[src/rtl/atm_cash_dispenser_pkg.sv]
// Shared ATM definitions: menu codes, note denominations and the cash
// dispenser state encoding.
package atm_cash_dispenser_pkg;

  localparam int AMT_W     = 11;
  localparam int NUM_NOTES = 4;

  typedef enum logic [2:0] {
    MENU_BALANCE  = 3'd0,
    MENU_WITHDRAW = 3'd1,
    MENU_DEPOSIT  = 3'd2,
    MENU_PIN      = 3'd3,
    MENU_EXIT     = 3'd4
  } menu_e;

  typedef enum logic [1:0] {
    NOTE_100 = 2'd0,
    NOTE_50  = 2'd1,
    NOTE_20  = 2'd2,
    NOTE_10  = 2'd3
  } note_e;

  typedef enum logic [1:0] {
    ST_IDLE     = 2'd0,
    ST_PLAN     = 2'd1,
    ST_DISPENSE = 2'd2,
    ST_FINISH   = 2'd3
  } disp_state_e;

  function automatic logic [AMT_W-1:0] note_value(input note_e n);
    case (n)
      NOTE_100: note_value = 11'd100;
      NOTE_50:  note_value = 11'd50;
      NOTE_20:  note_value = 11'd20;
      default:  note_value = 11'd10;
    endcase
  endfunction

endpackage

[src/rtl/atm_note_planner.sv]
// One greedy planning step: how many notes of one denomination to pay,
// bounded by what the cassette holds, and what is left to pay afterwards.
module atm_note_planner
  import atm_cash_dispenser_pkg::*;
#(
  parameter int NOTE_W = 8
) (
  input  logic [AMT_W-1:0]  remaining,
  input  note_e             denom,
  input  logic [NOTE_W-1:0] stock,
  output logic [NOTE_W-1:0] plan,
  output logic [AMT_W-1:0]  remaining_next
);

  localparam int CW = (NOTE_W > AMT_W) ? NOTE_W : AMT_W;

  logic [AMT_W-1:0] quotient;
  logic [CW-1:0]    quotient_w;
  logic [CW-1:0]    stock_w;
  logic [CW-1:0]    paid;

  // Division by a constant per denomination keeps this to fixed divider logic.
  always_comb begin
    quotient = '0;
    case (denom)
      NOTE_100: quotient = remaining / 11'd100;
      NOTE_50:  quotient = remaining / 11'd50;
      NOTE_20:  quotient = remaining / 11'd20;
      default:  quotient = remaining / 11'd10;
    endcase
  end

  always_comb begin
    quotient_w     = CW'(quotient);
    stock_w        = CW'(stock);
    plan           = (quotient_w < stock_w) ? NOTE_W'(quotient_w) : stock;
    paid           = CW'(plan) * CW'(note_value(denom));
    remaining_next = remaining - AMT_W'(paid);
  end

endmodule

[src/rtl/atm_cash_dispenser.sv]
// Cash dispenser: greedily plans a withdrawal over four cassettes, then
// hands notes one at a time to the mechanism with a valid/ready handshake.
module atm_cash_dispenser
  import atm_cash_dispenser_pkg::*;
#(
  parameter int INIT_NOTES = 20,
  parameter int NOTE_W     = 8
) (
  input  logic             clk,
  input  logic             reset,
  input  logic             dispense_req,
  input  logic [AMT_W-1:0] amount,
  output logic             note_valid,
  output logic [1:0]       note_type,
  input  logic             note_ready,
  output logic             busy,
  output logic             done,
  output logic             reject,
  output logic [3:0]       cassette_empty
);

  disp_state_e       state, state_next;
  logic [AMT_W-1:0]  remaining;
  logic [1:0]        plan_idx;
  logic              amount_zero;
  logic              reject_q;
  logic [NOTE_W-1:0] plan_cnt [NUM_NOTES];
  logic [NOTE_W-1:0] cassette [NUM_NOTES];

  logic [NOTE_W-1:0] plan_d;
  logic [AMT_W-1:0]  remaining_next;
  logic              plan_ok;
  note_e             cur_type;
  logic              last_note;
  logic              handshake;

  atm_note_planner #(.NOTE_W(NOTE_W)) u_planner (
    .remaining      (remaining),
    .denom          (note_e'(plan_idx)),
    .stock          (cassette[plan_idx]),
    .plan           (plan_d),
    .remaining_next (remaining_next)
  );

  assign plan_ok   = (remaining_next == '0) && !amount_zero;
  assign handshake = (state == ST_DISPENSE) && note_ready;

  // Largest denomination with notes still owed is the one on offer.
  always_comb begin
    cur_type = NOTE_100;
    for (int i = NUM_NOTES - 1; i >= 0; i--)
      if (plan_cnt[i] != '0) cur_type = note_e'(i);
  end

  always_comb begin
    last_note = (plan_cnt[cur_type] == NOTE_W'(1));
    for (int i = 0; i < NUM_NOTES; i++)
      if (note_e'(i) != cur_type && plan_cnt[i] != '0) last_note = 1'b0;
  end

  always_ff @(posedge clk or posedge reset) begin
    if (reset) state <= ST_IDLE;
    else       state <= state_next;
  end

  always_comb begin
    state_next = state;
    note_valid = 1'b0;
    note_type  = 2'd0;
    busy       = (state != ST_IDLE);
    done       = 1'b0;
    reject     = reject_q;
    case (state)
      ST_IDLE:     if (dispense_req) state_next = ST_PLAN;
      ST_PLAN:     if (plan_idx == 2'd3) state_next = plan_ok ? ST_DISPENSE : ST_IDLE;
      ST_DISPENSE: begin
        note_valid = 1'b1;
        note_type  = cur_type;
        if (handshake && last_note) state_next = ST_FINISH;
      end
      ST_FINISH: begin
        done       = 1'b1;
        state_next = ST_IDLE;
      end
      default:     state_next = ST_IDLE;
    endcase
  end

  // Reset refills the cassettes, abandoning any payout in progress.
  always_ff @(posedge clk or posedge reset) begin
    if (reset) begin
      remaining   <= '0;
      plan_idx    <= 2'd0;
      amount_zero <= 1'b0;
      reject_q    <= 1'b0;
      for (int i = 0; i < NUM_NOTES; i++) begin
        plan_cnt[i] <= '0;
        cassette[i] <= NOTE_W'(INIT_NOTES);
      end
    end else begin
      reject_q <= 1'b0;
      case (state)
        ST_IDLE: if (dispense_req) begin
          remaining   <= amount;
          amount_zero <= (amount == '0);
          plan_idx    <= 2'd0;
        end
        ST_PLAN: begin
          plan_cnt[plan_idx] <= plan_d;
          remaining          <= remaining_next;
          plan_idx           <= plan_idx + 2'd1;
          if (plan_idx == 2'd3 && !plan_ok) begin
            reject_q <= 1'b1;
            for (int i = 0; i < NUM_NOTES; i++) plan_cnt[i] <= '0;
          end
        end
        ST_DISPENSE: if (handshake) begin
          plan_cnt[cur_type] <= plan_cnt[cur_type] - NOTE_W'(1);
          cassette[cur_type] <= cassette[cur_type] - NOTE_W'(1);
        end
        default: ;
      endcase
    end
  end

  always_comb begin
    cassette_empty = '0;
    for (int i = 0; i < NUM_NOTES; i++)
      cassette_empty[i] = (cassette[i] == '0);
  end

endmodule

[config.mk]
export PLATFORM = ihp-sg13g2
export DESIGN_NAME = atm_cash_dispenser
export DESIGN_NICKNAME = d
export VERILOG_FILES = /design/src/rtl/atm_cash_dispenser_pkg.sv /design/src/rtl/atm_note_planner.sv /design/src/rtl/atm_cash_dispenser.sv
export SDC_FILE = /design/constraint.sdc
export NUM_CORES = 1
export LEC_CHECK = 0
export CAP_MARGIN = 5
export CORE_MARGIN = 20
export CORE_UTILIZATION = 55
export DETAILED_ROUTE_END_ITERATION = 6
export DONT_BUFFER_PORTS = 1
export PLACE_DENSITY = 0.71
export SLEW_MARGIN = 10
export SYNTH_ARGS = -nofsm -noshare
export SYNTH_HDL_FRONTEND = slang
export SYNTH_SLANG_ARGS = --single-unit
[constraint.sdc]
create_clock -name clk -period 20.9 [get_ports clk]
set_input_delay 0 -clock clk [delete_from_list [all_inputs] [get_ports clk]]
set_output_delay 0 -clock clk [all_outputs]
set_load 0.05 [all_outputs]
* Word level (Yosys, flattened, before mapping)
Index checks and enable logic that the tools add are counted.
** Operators by class
- Add/sub/neg operators :: 4
- Multipliers :: 1
- Div/mod/pow operators :: 4
- $lt $le $gt $ge :: 5
- Equal/unequal tests :: 14
- Muxes and demuxes :: 44
- Bitwise gates (word level) :: 2
- Reduce and logical (&&, ||, !) cells :: 33
** Operator list (count)
- 32-bit bitwise mux :: 3
- 8-bit two-way mux :: 9
- 32-bit two-way mux :: 2
- 32-bit case mux with 2 select lines :: 1
- 8-bit binary-select mux with 2-bit select :: 3
- 11-bit case mux with 3 select lines :: 1
- 8-bit demux with 2-bit select :: 2
- 8-bit logical NOT :: 4
- 8-bit nonzero test :: 4
- 11-bit logical NOT :: 2
- 11-bit case mux with 2 select lines :: 1
- 7-bit case mux with 3 select lines :: 1
- 2-bit two-way mux :: 10
- 8-bit by 1-bit subtractor with 8-bit output, second input constant :: 2
- 11-bit by 4-bit divider with 11-bit output, second input constant :: 1
- 11-bit by 5-bit divider with 11-bit output, second input constant :: 1
- 11-bit by 6-bit divider with 11-bit output, second input constant :: 1
- 11-bit by 7-bit divider with 11-bit output, second input constant :: 1
- 11-bit by 8-bit less-than comparator with 1-bit output :: 1
- 8-bit by 7-bit multiplier with 11-bit output :: 1
- 11-bit two-way mux :: 1
- 11-bit subtractor :: 1
- 1-bit logical AND :: 10
- 2-bit equality test, second input constant :: 4
- 18 further kinds :: 40
** Storage, ports and cells
- Register bits after elaboration :: 81
- Bits of input ports :: 15

* Longest topological paths before layout
Gate-level depths: netlist (run 1).
- Word-level depth :: 17
- Mapped depth :: 60
- Depth with buffers taken out :: 35

* By module
From an unflattened synthesis (run 1), not the netlist that was laid out.
** Second synthesis, totals
- Cells, all modules :: 1568
- Area total of the unflattened synthesis :: 19054.7 µm²
** By module, submodules not included
- atm_note_planner :: instances 1, cells each 967, area each 9911.1 µm²
- atm_cash_dispenser :: instances 1, cells each 601, area each 9143.6 µm²

* Worst setup path after synthesis (run 1)
OpenSTA, ideal clock, no wires.
- Kind :: register -> register
- Start :: register remaining[10]
- End :: register plan_cnt[16] in the netlist's numbering
- Data arrival time :: 6507 ps
- Data required time :: 20782 ps
- Slack :: 14275 ps
- Cell stages (with the launch flop) :: 58
- Buffers on the path :: 22
- Clock period less this slack :: 6625 ps
- Path through :: dfrbpq_1 buf_8 nor2b_1 buf_2 xnor2_1 o21ai_1 buf_2 and3_1 buf_1 o21ai_1 and3_1 buf_4 a21o_1 buf_4 buf_8 a221oi_1 mux2_1 buf_2 [... 22 more ...] buf_4 and3_2 nor2b_2 a221oi_1 buf_2 xnor2_1 or2_1 buf_2 and3_2 buf_2 mux2_1 nor4_1 xnor2_1 nor4_2 buf_4 a22oi_1 buf_4 mux2_1
** On the way
- Longest elaborated chain between the ends :: 12
- Elaborated cells on any way between the ends :: 16
** RTL lines
- start: declaration :: line atm_cash_dispenser.sv:23 : logic [AMT_W-1:0] remaining;
- start signal: assignment :: line atm_cash_dispenser.sv:104 : remaining <= amount;
- start signal: assignment :: line atm_cash_dispenser.sv:110 : remaining <= remaining_next;
- 11-bit by 4-bit divider with 11-bit output, or another cell as far along :: line atm_note_planner.sv:29 : default: quotient = remaining / 11'd10;
- 11-bit case mux with 3 select lines :: line atm_note_planner.sv:25 : case (denom)
- 11-bit by 8-bit less-than comparator with 1-bit output :: line atm_note_planner.sv:36 : plan = (quotient_w < stock_w) ? NOTE_W'(quotient_w) : stock;
- 8-bit two-way mux :: line atm_note_planner.sv:36
- 8-bit by 7-bit multiplier with 11-bit output :: line atm_note_planner.sv:37 : paid = CW'(plan) * CW'(note_value(denom));
- 11-bit subtractor :: line atm_note_planner.sv:38 : remaining_next = remaining - AMT_W'(paid);
- 11-bit logical NOT :: line atm_cash_dispenser.sv:45 : assign plan_ok = (remaining_next == '0) && !amount_zero;
- 1-bit logical AND :: line atm_cash_dispenser.sv:45
- 1-bit logical NOT :: line atm_cash_dispenser.sv:112 : if (plan_idx == 2'd3 && !plan_ok) begin
- 1-bit logical AND :: line atm_cash_dispenser.sv:112
- 32-bit two-way mux (*) :: line atm_cash_dispenser.sv:112
- 32-bit case mux with 2 select lines (*) :: line atm_cash_dispenser.sv:102 : case (state)
- end signal: indexed assignment :: line atm_cash_dispenser.sv:109 : plan_cnt[plan_idx] <= plan_d;
- end signal: indexed assignment :: line atm_cash_dispenser.sv:118 : plan_cnt[cur_type] <= plan_cnt[cur_type] - NOTE_W'(1);
- end: declaration :: line atm_cash_dispenser.sv:27 : logic [NOTE_W-1:0] plan_cnt [NUM_NOTES];
Mark *: on every way between the ends. The rest lies on a longest branch, timed or not.
A chain may end at the register's enable or synchronous reset.

* Worst setup path after layout (run 1)
- Start :: register remaining[9]
- End :: register plan_cnt[30] in the netlist's numbering
Same word-level chain as after synthesis.

==> flow_summary.rst, run 1 <==
.. list-table::
   :header-rows: 1

   * - Metric
     - Value
   * - Setup Buffers After CTS
     - 0
   * - Signed area change from the synthesized netlist to the final layout
     - -0.837%
   * - Flip-flop and latch count after synthesis
     - 81
   * - Largest incremental delay on the critical path
     - 0.49 ns
   * - Row count
     - 49
   * - Critical Path RT
     - 21.06 ns
   * - Post-route clock period utilization
     - 0.434
   * - Global Route Usage Sum
     - 0.121
   * - Clock Skew
     - 0.0137 ns
   * - Flop-to-flop setup slack
     - between 10 and 15 ns
   * - Run status
     - finished with violations
   * - Grt total ovfl
     - 0
   * - Die width
     - approximately 230 um
   * - Count of input and output buffers
     - 0
   * - Detail Route Antenna Nets
     - 0
   * - DR iter-0 viols
     - 1,238
   * - Worst slew margin relative to its limit
     - 0.573
   * - Worst-case clock buffer depth
     - 2
   * - Total number of nets in the final design
     - 1,601
   * - Final Critical Period
     - 9.07 ns
   * - Share of final-layout standard cells stronger than drive strength 1
     - 0.0300
   * - DR WL/cell
     - 31.2 um
   * - Final weighted congestion of routability-driven global placement
     - 0.561
   * - Number of buffers inserted by hold repair at cts
     - 17
   * - Core ar.
     - between 30,000 and 40,000 um^2
   * - Cells on Worst Hold Path
     - 5
   * - Worst reg2reg endpoint
     - plan_cnt[30]$_DFFE_PP0P_
   * - Most instantiated library cell after synthesis
     - sg13g2_o21ai_1
   * - Top cells by area, synth
     - sg13g2_dfrbpq_1 (20%), sg13g2_o21ai_1 (7.0%), sg13g2_a21oi_1 (5.5%), sg13g2_mux2_1 (5.5%), sg13g2_nand2_1 (5.1%)
   * - Clock tree from TritonCTS
     - done
   * - Setup violation total in the final timing report
     - 0
   * - Maximum level of the CTS H-tree
     - 4
   * - Fraction of post-synthesis cell area in the top cell type by area
     - 0.199
   * - Number of synthesis warnings
     - 1
   * - Num ports
     - 25
   * - Worst hold path type
     - primary input to flip-flop
   * - Post-synthesis instance area
     - 20,000 um^2
   * - Number of cells upsized or downsized after cts
     - 0
   * - Half-perimeter wire length after detailed placement
     - 39,300 um
   * - Sequential cell area fraction in the yosys report
     - 0.199
   * - Number of CTS-inserted buffers
     - 17
   * - Violated checks
     - max-fanout violations
   * - First-pass iteration count of the detailed router
     - 7
   * - Slowest-stage cell, CP
     - sg13g2_a221oi_1
   * - Nets in the synthesized netlist
     - 1,655
   * - Fmax achieved
     - between 0.1 and 0.15 GHz
   * - Top FF cell, synth
     - sg13g2_dfrbpq_1
   * - Measured slew at the worst slew-check pin
     - 1.07 ns
   * - Number of library cell types mapped by synthesis
     - 40
   * - Critical path capture point type
     - flip-flop
   * - Worst path most repeated cell
     - sg13g2_buf_1
   * - Vias/cell
     - 7.73
   * - Setup TNS after final layout
     - 0 ns
   * - CTS Root Buffer Type
     - sg13g2_buf_8
   * - Average cell area after synthesis
     - 12.2 um^2
   * - Number of well taps
     - 0
   * - Area leader, netlist
     - sg13g2_dfrbpq_1
   * - Start point of the worst min-delay path
     - dispense_req
   * - Unrepaired setup endpoints after global routing
     - no
   * - Worst-path maximum fanout
     - 8
   * - Leading post-synthesis cells by instance count
     - sg13g2_o21ai_1 (153), sg13g2_nand2_1 (141), sg13g2_nor2_1 (125)
   * - Clock input transition at the sequential cells of the worst setup and hold paths
     - 0.03 ns
   * - CP Data Arrival Time
     - 9.24 ns
   * - Hold Fails Final Rpt
     - 0
   * - Die Height
     - roughly 230 um
   * - Later-pin clock latency in the skew report
     - 0.30 ns
   * - Initial core utilization
     - 0.567
   * - WL final
     - 49,900 um
   * - Area of the die
     - 53,100 um^2
   * - Slew Limit Fails
     - 0
   * - Wire length of the first global-routing pass
     - 77,300 um
   * - Vias post-DR
     - about 12,000
   * - Vias in the first global route
     - 11,500
   * - Reg-to-reg startpoint
     - remaining[9]$_DFFE_PP0P_
   * - Number of antenna cells inserted
     - 0
   * - Gate count of the mapped netlist
     - 1,640
   * - Max-capacitance violation count
     - 0
   * - R2r worst-path depth
     - 42
   * - DRC violation count after routing
     - 0
   * - Nature of the critical path startpoint
     - flip-flop
   * - Critical Setup Path Class
     - flip-flop to flip-flop
   * - Initial antenna violation count
     - 0
   * - Hold worst-path end
     - remaining[6]$_DFFE_PP0P_
   * - Sinks on Clock Net
     - between 80 and 90
   * - Largest net degree at the start of global routing
     - 17
   * - Number of max-fanout violations in the final report
     - 1
-- layout by cell type (no fill, tap or decap), types with 3 or more instances in the layout --
master and count:
sg13g2_mux4_1 8, sg13g2_inv_2 3, sg13g2_nand2_1 141, sg13g2_and3_2 3, sg13g2_nand2_2 3, sg13g2_mux2_1 61, sg13g2_nand3_1 69, sg13g2_nor2b_2 4
sg13g2_a21oi_2 3, sg13g2_and2_1 46, sg13g2_nor3_2 4, sg13g2_a22oi_1 72, sg13g2_a221oi_1 62, sg13g2_and3_1 16, sg13g2_nor2_2 3, sg13g2_xor2_1 19
sg13g2_nor2b_1 24, sg13g2_nor4_1 27, sg13g2_a21o_1 53, sg13g2_nand2b_1 36, sg13g2_nand3b_1 14, sg13g2_or3_1 10, sg13g2_and4_1 12, sg13g2_or2_1 20
sg13g2_or4_1 10, sg13g2_xnor2_1 55, sg13g2_dlygate4sd3_1 17, sg13g2_buf_1 126, sg13g2_nor2_1 125, sg13g2_nor4_2 6, sg13g2_nand4_1 20, sg13g2_inv_1 89
sg13g2_dfrbpq_1 81, sg13g2_buf_16 16, sg13g2_o21ai_1 153, sg13g2_nor3_1 63, sg13g2_a21oi_1 122
-- through the flow --
| stage | hold WS (ns) | cells | utilization | area (um^2) | setup slack [ns] |
|---|---|---|---|---|---|
| after floorplan | 0.131 | 1640 | - | 20000 | 14.27 |
| after global placement | 0.141 | 1550 | 0.531 | 18700 | 12.46 |
| after detailed placement | 0.141 | 1550 | 0.531 | 18700 | 12.07 |
| after CTS | 0.0140 | 1599 | 0.562 | 19800 | 12.02 |
| after global routing | 0.0266 | 1599 | 0.562 | 19800 | 11.03 |
| final | 0.0351 | 1599 | 0.562 | 19800 | 11.83 |
-- kinds of logic (layout without fill, tap and decap cells) --
group,count (synthesis),after routing,share of synthesized area
AO/OA/AOI/OAI,465,465,0.245
XOR/XNOR,74,74,0.0538
buffers and inverters,294,253,0.132
flip-flops,81,81,0.199
multiplexers,70,70,0.0718
AND/OR/NAND/NOR,656,656,0.299
-- critical path: cells and delay by family (launching register included) --
kind / cells / cell delay [ns]
DFF: 1 / 0.23
buffers and inverters: 9 / 1.69
and+or+nand+nor: 14 / 2.37
AOI/OAI and AO/OA: 12 / 2.97
xor gates and xnor gates: 3 / 0.73
muxes: 4 / 0.91
-- sequential cells by signal, indices dropped and copies added (netlist names) --
signal,flops
plan_idx,2
reject,1
remaining,11
plan_cnt,32
amount_zero,1
state,2
cassette,32
-- cell type report --
type                    instances  area [um^2]
clock buffers                  17          749
clock inverters                15         81.6
fillers                      2029        15400
inverters                      78          435
multi-input cells            1265        13400
flip-flops and latches         81         3970
repair buffers                143         1190
-- layer usage --
metal	wire, um	global-route usage	share of wire
Metal2	23100	0.302	0.46
Metal3	21500	0.182	0.43
Metal4	5240	0.0122	0.10
Metal5	79	0	0.0016
-- worst max path at each step --
stage                     slack (ns)                 startpoint                        to  cells after the start
after floorplan                14.27  remaining[10]$_DFFE_PP0P_  plan_cnt[16]$_DFFE_PP0P_                     57
after global placement         12.46  remaining[10]$_DFFE_PP0P_  plan_cnt[30]$_DFFE_PP0P_                     40
after detailed placement       12.07  remaining[10]$_DFFE_PP0P_  plan_cnt[30]$_DFFE_PP0P_                     42
after CTS                      12.02  remaining[10]$_DFFE_PP0P_  plan_cnt[30]$_DFFE_PP0P_                     42
after global routing           11.03  remaining[10]$_DFFE_PP0P_  plan_cnt[29]$_DFFE_PP0P_                     41
final                          11.83   remaining[9]$_DFFE_PP0P_  plan_cnt[30]$_DFFE_PP0P_                     42
Power of run 1 is left out: the tool's default activity adds up to more than one toggle a clock period on the data nets, which glitch-free logic cannot reach.
==> run 2, diff against run 1 <==
--- a/config.mk
+++ b/config.mk
@@ -5,6 +5,7 @@
 export SDC_FILE = /design/constraint.sdc
 export NUM_CORES = 1
 export LEC_CHECK = 0
+export ABC_AREA = 1
 export CAP_MARGIN = 5
 export CORE_MARGIN = 20
 export CORE_UTILIZATION = 55
==> constraint.sdc (replaced) <==
create_clock -name clk -period 8.7 [get_ports clk]
set_input_delay 0 -clock clk [delete_from_list [all_inputs] [get_ports clk]]
set_output_delay 0 -clock clk [all_outputs]
set_load 0.05 [all_outputs]
==> run 2 against run 1 <==
  * The flow still finishes with violations (max-fanout violations)
  * Non-clock buffer count shrank 53
  * Largest cell class unchanged
  * Flip-flop and latch count is the same
  * Synthesized area shrank 28%
  * First-iteration DRC count is 60% lower
  * Critical path depth grew 36
  * Cell count decreased by 17%
  * Worst hold slack improved by 0.050 ns
  * Via count decreased by 31%
  * Critical path type unchanged
==> flow_summary.rst, run 2 <==
.. list-table::
   :header-rows: 1

   * - Metric
     - Value
   * - Leak
     - around 700 nW
   * - Initial core utilization
     - 0.561 (-0.00599)
   * - Synthesized-area fraction occupied by ao, oa, aoi and oai cells
     - 0.157 (-0.0880)
   * - Global Route Usage Sum
     - 0.110 (-0.0102)
   * - Sequential cell area fraction in the yosys report
     - 0.276 (+0.0775)
   * - Worst-case clock buffer depth
     - 2 (unchanged)
   * - First-pass iteration count of the detailed router
     - 4 (-3)
   * - Internal power component
     - 1.08 mW
   * - Flip-flop and latch count after synthesis
     - 81 (unchanged)
   * - Multiplexer area fraction after synthesis
     - 0.00253 (-0.0692)
   * - Number of synthesis warnings
     - 1 (unchanged)
   * - Standard cell area after detailed placement
     - 14,200 um^2 (-24%)
   * - Later-pin clock latency in the skew report
     - 0.31 ns (about the same)
   * - Core ar.
     - 25,600 um^2 (-27%)
   * - Detail Route Antenna Nets
     - 0 (unchanged)
   * - Number of library cell types mapped by synthesis
     - 35 (-13%)
   * - Count of input and output buffers
     - 0 (unchanged)
   * - Vias in the first global route
     - 8,319 (-28%)
   * - Sinks on Clock Net
     - 81 (unchanged)
   * - Top cells by area, synth
     - sg13g2_dfrbpq_1 (28%), sg13g2_nand2_1 (13%), sg13g2_nand3_1 (7.5%), sg13g2_nor2_1 (6.1%), sg13g2_inv_1 (5.6%)
   * - Hold Fails Final Rpt
     - 0 (unchanged)
   * - Commonest cells after routing, fill and taps aside
     - sg13g2_nand2_1 (252), sg13g2_inv_1 (162), sg13g2_nand3_1 (118), sg13g2_nor2_1 (118), sg13g2_o21ai_1 (89)
   * - WL final
     - 32,700 um (-34%)
   * - DRC violation count after routing
     - 0 (unchanged)
   * - Cell total after placement
     - 1,268 (-18%)
   * - Nets in the synthesized netlist
     - 1,270 (-23%)
   * - Average cell area after synthesis
     - 11.4 um^2 (-6.0%)
   * - Area leader, netlist
     - sg13g2_dfrbpq_1
   * - Slowest-stage cell, CP
     - sg13g2_dfrbpq_2
   * - Simple logic cell fraction of the synthesized area
     - 0.402 (+0.104)
   * - Clock input transition at the sequential cells of the worst setup and hold paths
     - 0.03 ns (about the same)
   * - Wire length of the first global-routing pass
     - 51,900 um (-33%)
   * - Critical Path RT
     - 8.89 ns (-12.17 ns)
   * - Run status
     - finished with violations
   * - Nature of the critical path startpoint
     - flip-flop
   * - Initial antenna violation count
     - 0 (unchanged)
   * - Top FF cell, synth
     - sg13g2_dfrbpq_1
   * - Area of combinational cells with multiple inputs
     - 8940 um^2 (-33%)
   * - Switching share of power
     - 0.371
   * - Num ports
     - 25 (unchanged)
   * - Vias post-DR
     - 8,493 (-31%)
   * - Clock tree from TritonCTS
     - done
   * - Setup violation total in the final timing report
     - 0 (unchanged)
   * - Share of final-layout standard cells stronger than drive strength 1
     - 0.104 (+0.0741)
   * - Row count
     - 42 (-14%)
   * - Xor-xnor portion of the synthesized cell area
     - 0.0586 (+0.00480)
   * - Fraction of post-synthesis cell area in the top cell type by area
     - 0.276 (+0.0775)
   * - CP Data Arrival Time
     - 8.14 ns (-1.10 ns)
   * - Critical path's top delay family
     - simple AND/OR/NAND/NOR gates
   * - Gate count of the mapped netlist
     - 1,255 (-23%)
   * - Most instantiated library cell after synthesis
     - sg13g2_nand2_1
   * - Final weighted congestion of routability-driven global placement
     - 0.497 (-11%)
   * - Critical Setup Path Class
     - flip-flop to flip-flop
   * - Number of max-fanout violations in the final report
     - 1 (unchanged)
   * - Combined flip-flop and latch cell area
     - 3970 um^2 (about the same)
   * - Number of antenna cells inserted
     - 0 (unchanged)
   * - Signed area change from the synthesized netlist to the final layout
     - 7.63%
   * - Die Height
     - 202 um (-13%)
   * - Vias/cell
     - 6.40 (-17%)
   * - Area of the die
     - 40,600 um^2 (-24%)
   * - Violated checks
     - max-fanout violations
   * - Portion of total power attributed to sequential cells
     - 0.318
   * - Number of CTS-inserted buffers
     - 17 (unchanged)
   * - Worst-path maximum fanout
     - 8 (unchanged)
   * - CTS Root Buffer Type
     - sg13g2_buf_8
   * - Combinational family with the most area after synthesis
     - simple AND/OR/NAND/NOR gates
   * - Worst slew margin relative to its limit
     - 0.610 (+0.0370)
   * - DR WL/cell
     - 24.7 um (-21%)
   * - Leading post-synthesis cells by instance count
     - sg13g2_nand2_1 (255), sg13g2_inv_1 (149), sg13g2_nor2_1 (120)
   * - Final instance area
     - 15,500 um^2 (-22%)
   * - FILL cells
     - 1,472 (-27%)
   * - Number of well taps
     - 0 (unchanged)
   * - DR iter-0 viols
     - 490 (-60%)
   * - Maximum level of the CTS H-tree
     - 4 (unchanged)
   * - Net load switching power
     - 0.636 mW
   * - Share of power burned in combinational logic
     - 0.439
   * - Sum of buffers and inverters on the critical path
     - 11 (+2)
   * - Grt total ovfl
     - 0 (unchanged)
   * - Slew Limit Fails
     - 0 (unchanged)
   * - Clock Skew
     - 0.0214 ns (+0.00772 ns)
   * - Post-synthesis instance area
     - 14,400 um^2 (-28%)
   * - Post-route clock period utilization
     - 0.914 (+0.480)
   * - Leading cell type in the layout, fill and taps excluded
     - sg13g2_nand2_1
   * - Largest incremental delay on the critical path
     - 0.23 ns (-0.26 ns)
   * - Critical path capture point type
     - flip-flop
   * - Worst hold path type
     - primary input to flip-flop
   * - Maximum vdd drop
     - 5.83 mV
   * - Worst path most repeated cell
     - sg13g2_nand2_2
   * - Die width
     - 202 um (-13%)
   * - Power per cell area
     - ~110 nW/um^2
   * - Count of placed standard cells in the final layout, fillers left out
     - 1,326 (-17%)
   * - Largest net degree at the start of global routing
     - 17 (unchanged)
   * - Total number of nets in the final design
     - 1,328 (-17%)
   * - Measured slew at the worst slew-check pin
     - 0.977 ns (-0.0927 ns)
   * - Half-perimeter wire length after detailed placement
     - 26,100 um (-33%)
   * - Largest registers
     - cassette (32), plan_cnt (32), remaining (11)
   * - Fmax achieved
     - 0.126 GHz (+14%)
   * - Proportion of power drawn by the clock network
     - 0.244
   * - Max-capacitance violation count
     - 0 (unchanged)
   * - Final Critical Period
     - 7.95 ns (-1.12 ns)
-- run 2: layout make-up --
type	instances	share of cell area
multi-input combinational	968	0.579
sequential	81	0.257
inverter	155	0.0562
clock inverter	15	0.00528
timing repair buffer	90	0.0545
clock buffer	17	0.0485
-- run 2: path summary, 6_finish.rpt --
kind	startpoint	to	slack, ns	depth (start not counted)
worst max-delay path	plan_idx[1]$_DFFE_PP0P_	plan_cnt[9]$_DFFE_PP0P_	0.75	78
worst min-delay path	note_ready	cassette[30]$_DFFE_PP0P_	0.08	4
worst max register to register	plan_idx[1]$_DFFE_PP0P_	plan_cnt[9]$_DFFE_PP0P_	0.75	78
worst min register to register	cassette[10]$_DFFE_PP1P_	cassette[10]$_DFFE_PP1P_	0.29	2
max in group asynchronous	reset	plan_cnt[1]$_DFFE_PP0P_	7.57	5
min in group asynchronous	reset	cassette[5]$_DFFE_PP0P_	0.37	2
-- run 2: per-layer routing --
| metal | up-vias | track usage | wire length (um) |
|---|---|---|---|
| Metal5 | - | 0 | 72 |
| Metal3 | 365 | 0.180 | 14500 |
| Metal4 | 15 | 0.00651 | 2370 |
| Metal1 | 4270 | - | - |
| Metal2 | 3843 | 0.264 | 15700 |
-- run 2: per-stage QoR --
stage / hold WS, ns / total power, mW / util / setup slack (ns) / TNS, ns
floorplan: 0.112 / 1.13 / - / 1.94 / 0
global placement: 0.132 / 1.25 / 0.555 / 0.602 / 0
detailed placement: 0.134 / 1.26 / 0.555 / 0.284 / 0
CTS: 0.0475 / 1.68 / 0.597 / 0.249 / 0
global route: 0.0742 / 1.82 / 0.604 / -0.0614 / -0.734
finish: 0.0850 / 1.71 / 0.604 / 0.748 / 0
-- run 2: worst register-to-register path, delay by kind of cell (launching register included) --
kind / cells / stage delay, ns
AND/OR/NAND/NOR: 51 / 4.30
XOR/XNOR: 6 / 0.91
flip-flops: 1 / 0.23
buffers and inverters: 11 / 1.23
AO/OA/AOI/OAI: 10 / 1.16
-- run 2: cell families (layout without fill, tap and decap cells) --
kind of cell / after synthesis / in the layout
simple gates: 679 / 679
xor+xnor: 58 / 58
flops: 81 / 81
buf+inv: 206 / 277
compound gates: 229 / 229
mux: 2 / 2
-- run 2: power by group through the flow --
stage	registers [mW]	clock network [mW]	logic (mW)
floorplan	0.541	0	0.586
global placement	0.548	0	0.699
finish	0.545	0.418	0.752
CTS	0.544	0.421	0.718
detailed placement	0.548	0	0.710
global route	0.547	0.438	0.836
-- run 2: what timing repair did --
item                       in CTS  in global routing
setup endpoints to repair       0                 39
hold buffers                   15                  0
setup buffers                   0                 11
gates resized for setup         0                 26
hold endpoints to repair       15                  0
Note: power is estimated with default switching activity, not from simulation.
==> run 3, diff against run 2 <==
--- a/config.mk
+++ b/config.mk
@@ -7,11 +7,11 @@
 export LEC_CHECK = 0
 export ABC_AREA = 1
 export CAP_MARGIN = 5
-export CORE_MARGIN = 20
 export CORE_UTILIZATION = 55
 export DETAILED_ROUTE_END_ITERATION = 6
 export DONT_BUFFER_PORTS = 1
 export PLACE_DENSITY = 0.71
+export RECOVER_POWER = 50
 export SLEW_MARGIN = 10
 export SYNTH_ARGS = -nofsm -noshare
 export SYNTH_HDL_FRONTEND = slang
==> run 3 against run 2 <==
  * The run still ends with max-fanout violations unresolved
  * Global-route usage is 0.25 points higher
  * Worst setup slack worse by 0.12 ns
  * Cell area grew 0.83%
  * Worst hold slack lost 0.016 ns
  * Wire length fell by 0.14%
  * Clock skew is 0.013 ns lower
  * Die area decreased by 4.9%
  * Highest routed layer unchanged
  * Maximum frequency shrank 1.5%
  * Combinational power shrank 1%
==> flow_summary.rst, run 3 (synthesis gave the netlist of run 2 again) <==
.. list-table::
   :header-rows: 1

   * - Metric
     - Value
   * - First-pass iteration count of the detailed router
     - 5 (+1)
   * - Sum of internal, switching and leakage power
     - 1.70 mW (-0.96%)
   * - Grt total ovfl
     - 0 (unchanged)
   * - Worst-path maximum fanout
     - 8 (unchanged)
   * - Critical Path RT
     - 8.89 ns (about the same)
   * - Largest incremental delay on the critical path
     - 0.23 ns (about the same)
   * - Start point of the worst min-delay path
     - note_ready
   * - Leak
     - 694 nW (-1.3%)
   * - Critical path capture point type
     - flip-flop
   * - Setup TNS after final layout
     - 0 ns (unchanged)
   * - Run status
     - finished with violations
   * - Maximum vdd drop
     - 2.87 mV (-51%)
   * - Initial antenna violation count
     - 0 (unchanged)
   * - Commonest cells after routing, fill and taps aside
     - sg13g2_nand2_1 (253), sg13g2_inv_1 (163), sg13g2_nand3_1 (118), sg13g2_nor2_1 (117), sg13g2_o21ai_1 (89)
   * - Setup violation total in the final timing report
     - 0 (unchanged)
   * - Final worst slack
     - 0.626 ns (-0.122 ns)
   * - Signed area change from the synthesized netlist to the final layout
     - 8.53%
   * - Slew Limit Fails
     - 0 (unchanged)
   * - Row count
     - 42 (unchanged)
   * - Num ports
     - 25 (unchanged)
   * - Die Height
     - 197 um (-2.5%)
   * - Worst hold path type
     - primary input to flip-flop
   * - DR WL/cell
     - 24.3 um (-1.6%)
   * - Sinks on Clock Net
     - 81 (unchanged)
   * - Largest net degree at the start of global routing
     - 17 (unchanged)
   * - Number of CTS-inserted buffers
     - 17 (unchanged)
   * - Violated checks
     - max-fanout violations
   * - Vias/cell
     - 6.35 (-0.93%)
   * - Final Critical Period
     - 8.07 ns (+0.122 ns)
   * - Half-perimeter wire length after detailed placement
     - 26,200 um (+0.24%)
   * - Maximum level of the CTS H-tree
     - 4 (unchanged)
   * - Worst slew margin relative to its limit
     - 0.599 (-0.0115)
   * - Max-capacitance violation count
     - 0 (unchanged)
   * - Worst-case clock buffer depth
     - 2 (unchanged)
   * - Die width
     - 197 um (-2.5%)
   * - Clock Skew
     - 0.00808 ns (-0.0133 ns)
   * - WL final
     - 32,700 um (-0.14%)
   * - Initial core utilization
     - 0.561 (unchanged)
   * - Power per cell area
     - 109 nW/um^2 (-1.8%)
   * - Later-pin clock latency in the skew report
     - 0.31 ns (about the same)
   * - Vias in the first global route
     - 8,247 (-0.87%)
   * - Number of antenna cells inserted
     - 0 (unchanged)
   * - Clock input transition at the sequential cells of the worst setup and hold paths
     - 0.03 ns (about the same)
   * - Slowest-stage cell, CP
     - sg13g2_dfrbpq_1
   * - Area of the die
     - 38,600 um^2 (-4.9%)
   * - Measured slew at the worst slew-check pin
     - 1.01 ns (+0.0288 ns)
   * - Leading cell type in the layout, fill and taps excluded
     - sg13g2_nand2_1
   * - Global Route Usage Sum
     - 0.113 (+0.00246)
   * - Number of well taps
     - 0 (unchanged)
   * - Standard cell area after detailed placement
     - 14,200 um^2 (about the same)
   * - Post-route clock period utilization
     - 0.928 (+0.0140)
   * - Critical Setup Path Class
     - flip-flop to flip-flop
   * - Number of max-fanout violations in the final report
     - 1 (unchanged)
   * - Clock tree from TritonCTS
     - done
   * - Total number of nets in the final design
     - 1,348 (+1.5%)
   * - Count of input and output buffers
     - 0 (unchanged)
   * - Final instance area
     - 15,600 um^2 (+0.83%)
   * - CTS Root Buffer Type
     - sg13g2_buf_8
   * - Worst path most repeated cell
     - sg13g2_nand2_2
   * - Wire length of the first global-routing pass
     - 51,200 um (-1.3%)
   * - Post-Place Worst Slack
     - 0.433 ns (+0.149 ns)
   * - Final weighted congestion of routability-driven global placement
     - 0.495 (-0.52%)
   * - Detail Route Antenna Nets
     - 0 (unchanged)
   * - Hold Fails Final Rpt
     - 0 (unchanged)
   * - Count of placed standard cells in the final layout, fillers left out
     - 1,346 (+1.5%)
   * - Nature of the critical path startpoint
     - flip-flop
   * - Reg-to-reg startpoint
     - plan_idx[1]$_DFFE_PP0P_
   * - Cell total after placement
     - 1,267 (-0.079%)
   * - Vias post-DR
     - 8,541 (+0.57%)
   * - CP Data Arrival Time
     - 8.26 ns (+0.12 ns)
   * - Share of final-layout standard cells stronger than drive strength 1
     - 0.100 (-0.00378)
   * - DRC violation count after routing
     - 0 (unchanged)
   * - Core ar.
     - 25,600 um^2 (unchanged)
   * - Worst setup path startpoint
     - plan_idx[1]$_DFFE_PP0P_
   * - Fmax achieved
     - 0.124 GHz (-1.5%)
   * - Largest registers
     - cassette (32), plan_cnt (32), remaining (11)
   * - DR iter-0 viols
     - 589 (+20%)
==> run 3: cell count changes in the layout (fill, tap and decap cells not counted), sizes merged <==
cell / delta
buf: +19
dlygate4sd3: +1
==> run 3: metal layers <==
| metal | global-route usage | wire length, um | vias up |
|---|---|---|---|
| Metal3 | 0.187 | 14800 | 309 |
| Metal1 | - | - | 4302 |
| Metal4 | 0.000229 | 1740 | 11 |
| Metal2 | 0.273 | 16000 | 3919 |
| Metal5 | 0 | 104 | - |
==> run 3: area by class of cell <==
cell class                 instances  area (um^2)
fill                            1473        10000
clock inverter                    15         81.6
sequential                        81         3970
multi-input combinational        968         8950
timing repair buffer             110          974
inverter                         155          864
clock buffer                      17          749
==> run 3: final timing paths <==
check,cells past startpoint,slack (ns),end
worst max-delay path,84,0.63,plan_cnt[15]$_DFFE_PP0P_
worst min-delay path,4,0.07,cassette[17]$_DFFE_PP0P_
worst max register to register,84,0.63,plan_cnt[15]$_DFFE_PP0P_
worst min register to register,2,0.29,cassette[12]$_DFFE_PP1P_
max in group asynchronous,6,7.29,cassette[10]$_DFFE_PP1P_
min in group asynchronous,2,0.32,cassette[31]$_DFFE_PP0P_
==> run 3: what timing repair did <==
| action | 4_1_cts | 5_1_grt |
|---|---|---|
| endpoints found under the hold margin | 17 | 0 |
| endpoints found under the setup margin | 0 | 37 |
| setup buffers | 0 | 31 |
| hold buffers | 16 | 0 |
| gates resized for setup | 0 | 16 |
==> run 3: worst max-delay path, delay by kind of cell, from the launching register on <==
family	cells	cell delay [ns]
AND/OR/NAND/NOR	63	5.27
buffers and inverters	11	1.14
XOR/XNOR	5	0.71
AO/OA/AOI/OAI	5	0.60
flip-flops	1	0.23
==> run 3: per-stage QoR <==
stage	hold WS, ns	utilization
2_1_floorplan	0.112	-
3_3_place_gp	0.122	0.555
3_5_place_dp	0.137	0.555
4_1_cts	0.0515	0.597
5_1_grt	0.0822	0.609
6_report	0.0689	0.609
==> run 3: report_power, final <==
group / internal [mW] / switching (mW)
sequential: 0.525 / 0.0190
combinational: 0.269 / 0.472
clock: 0.281 / 0.132
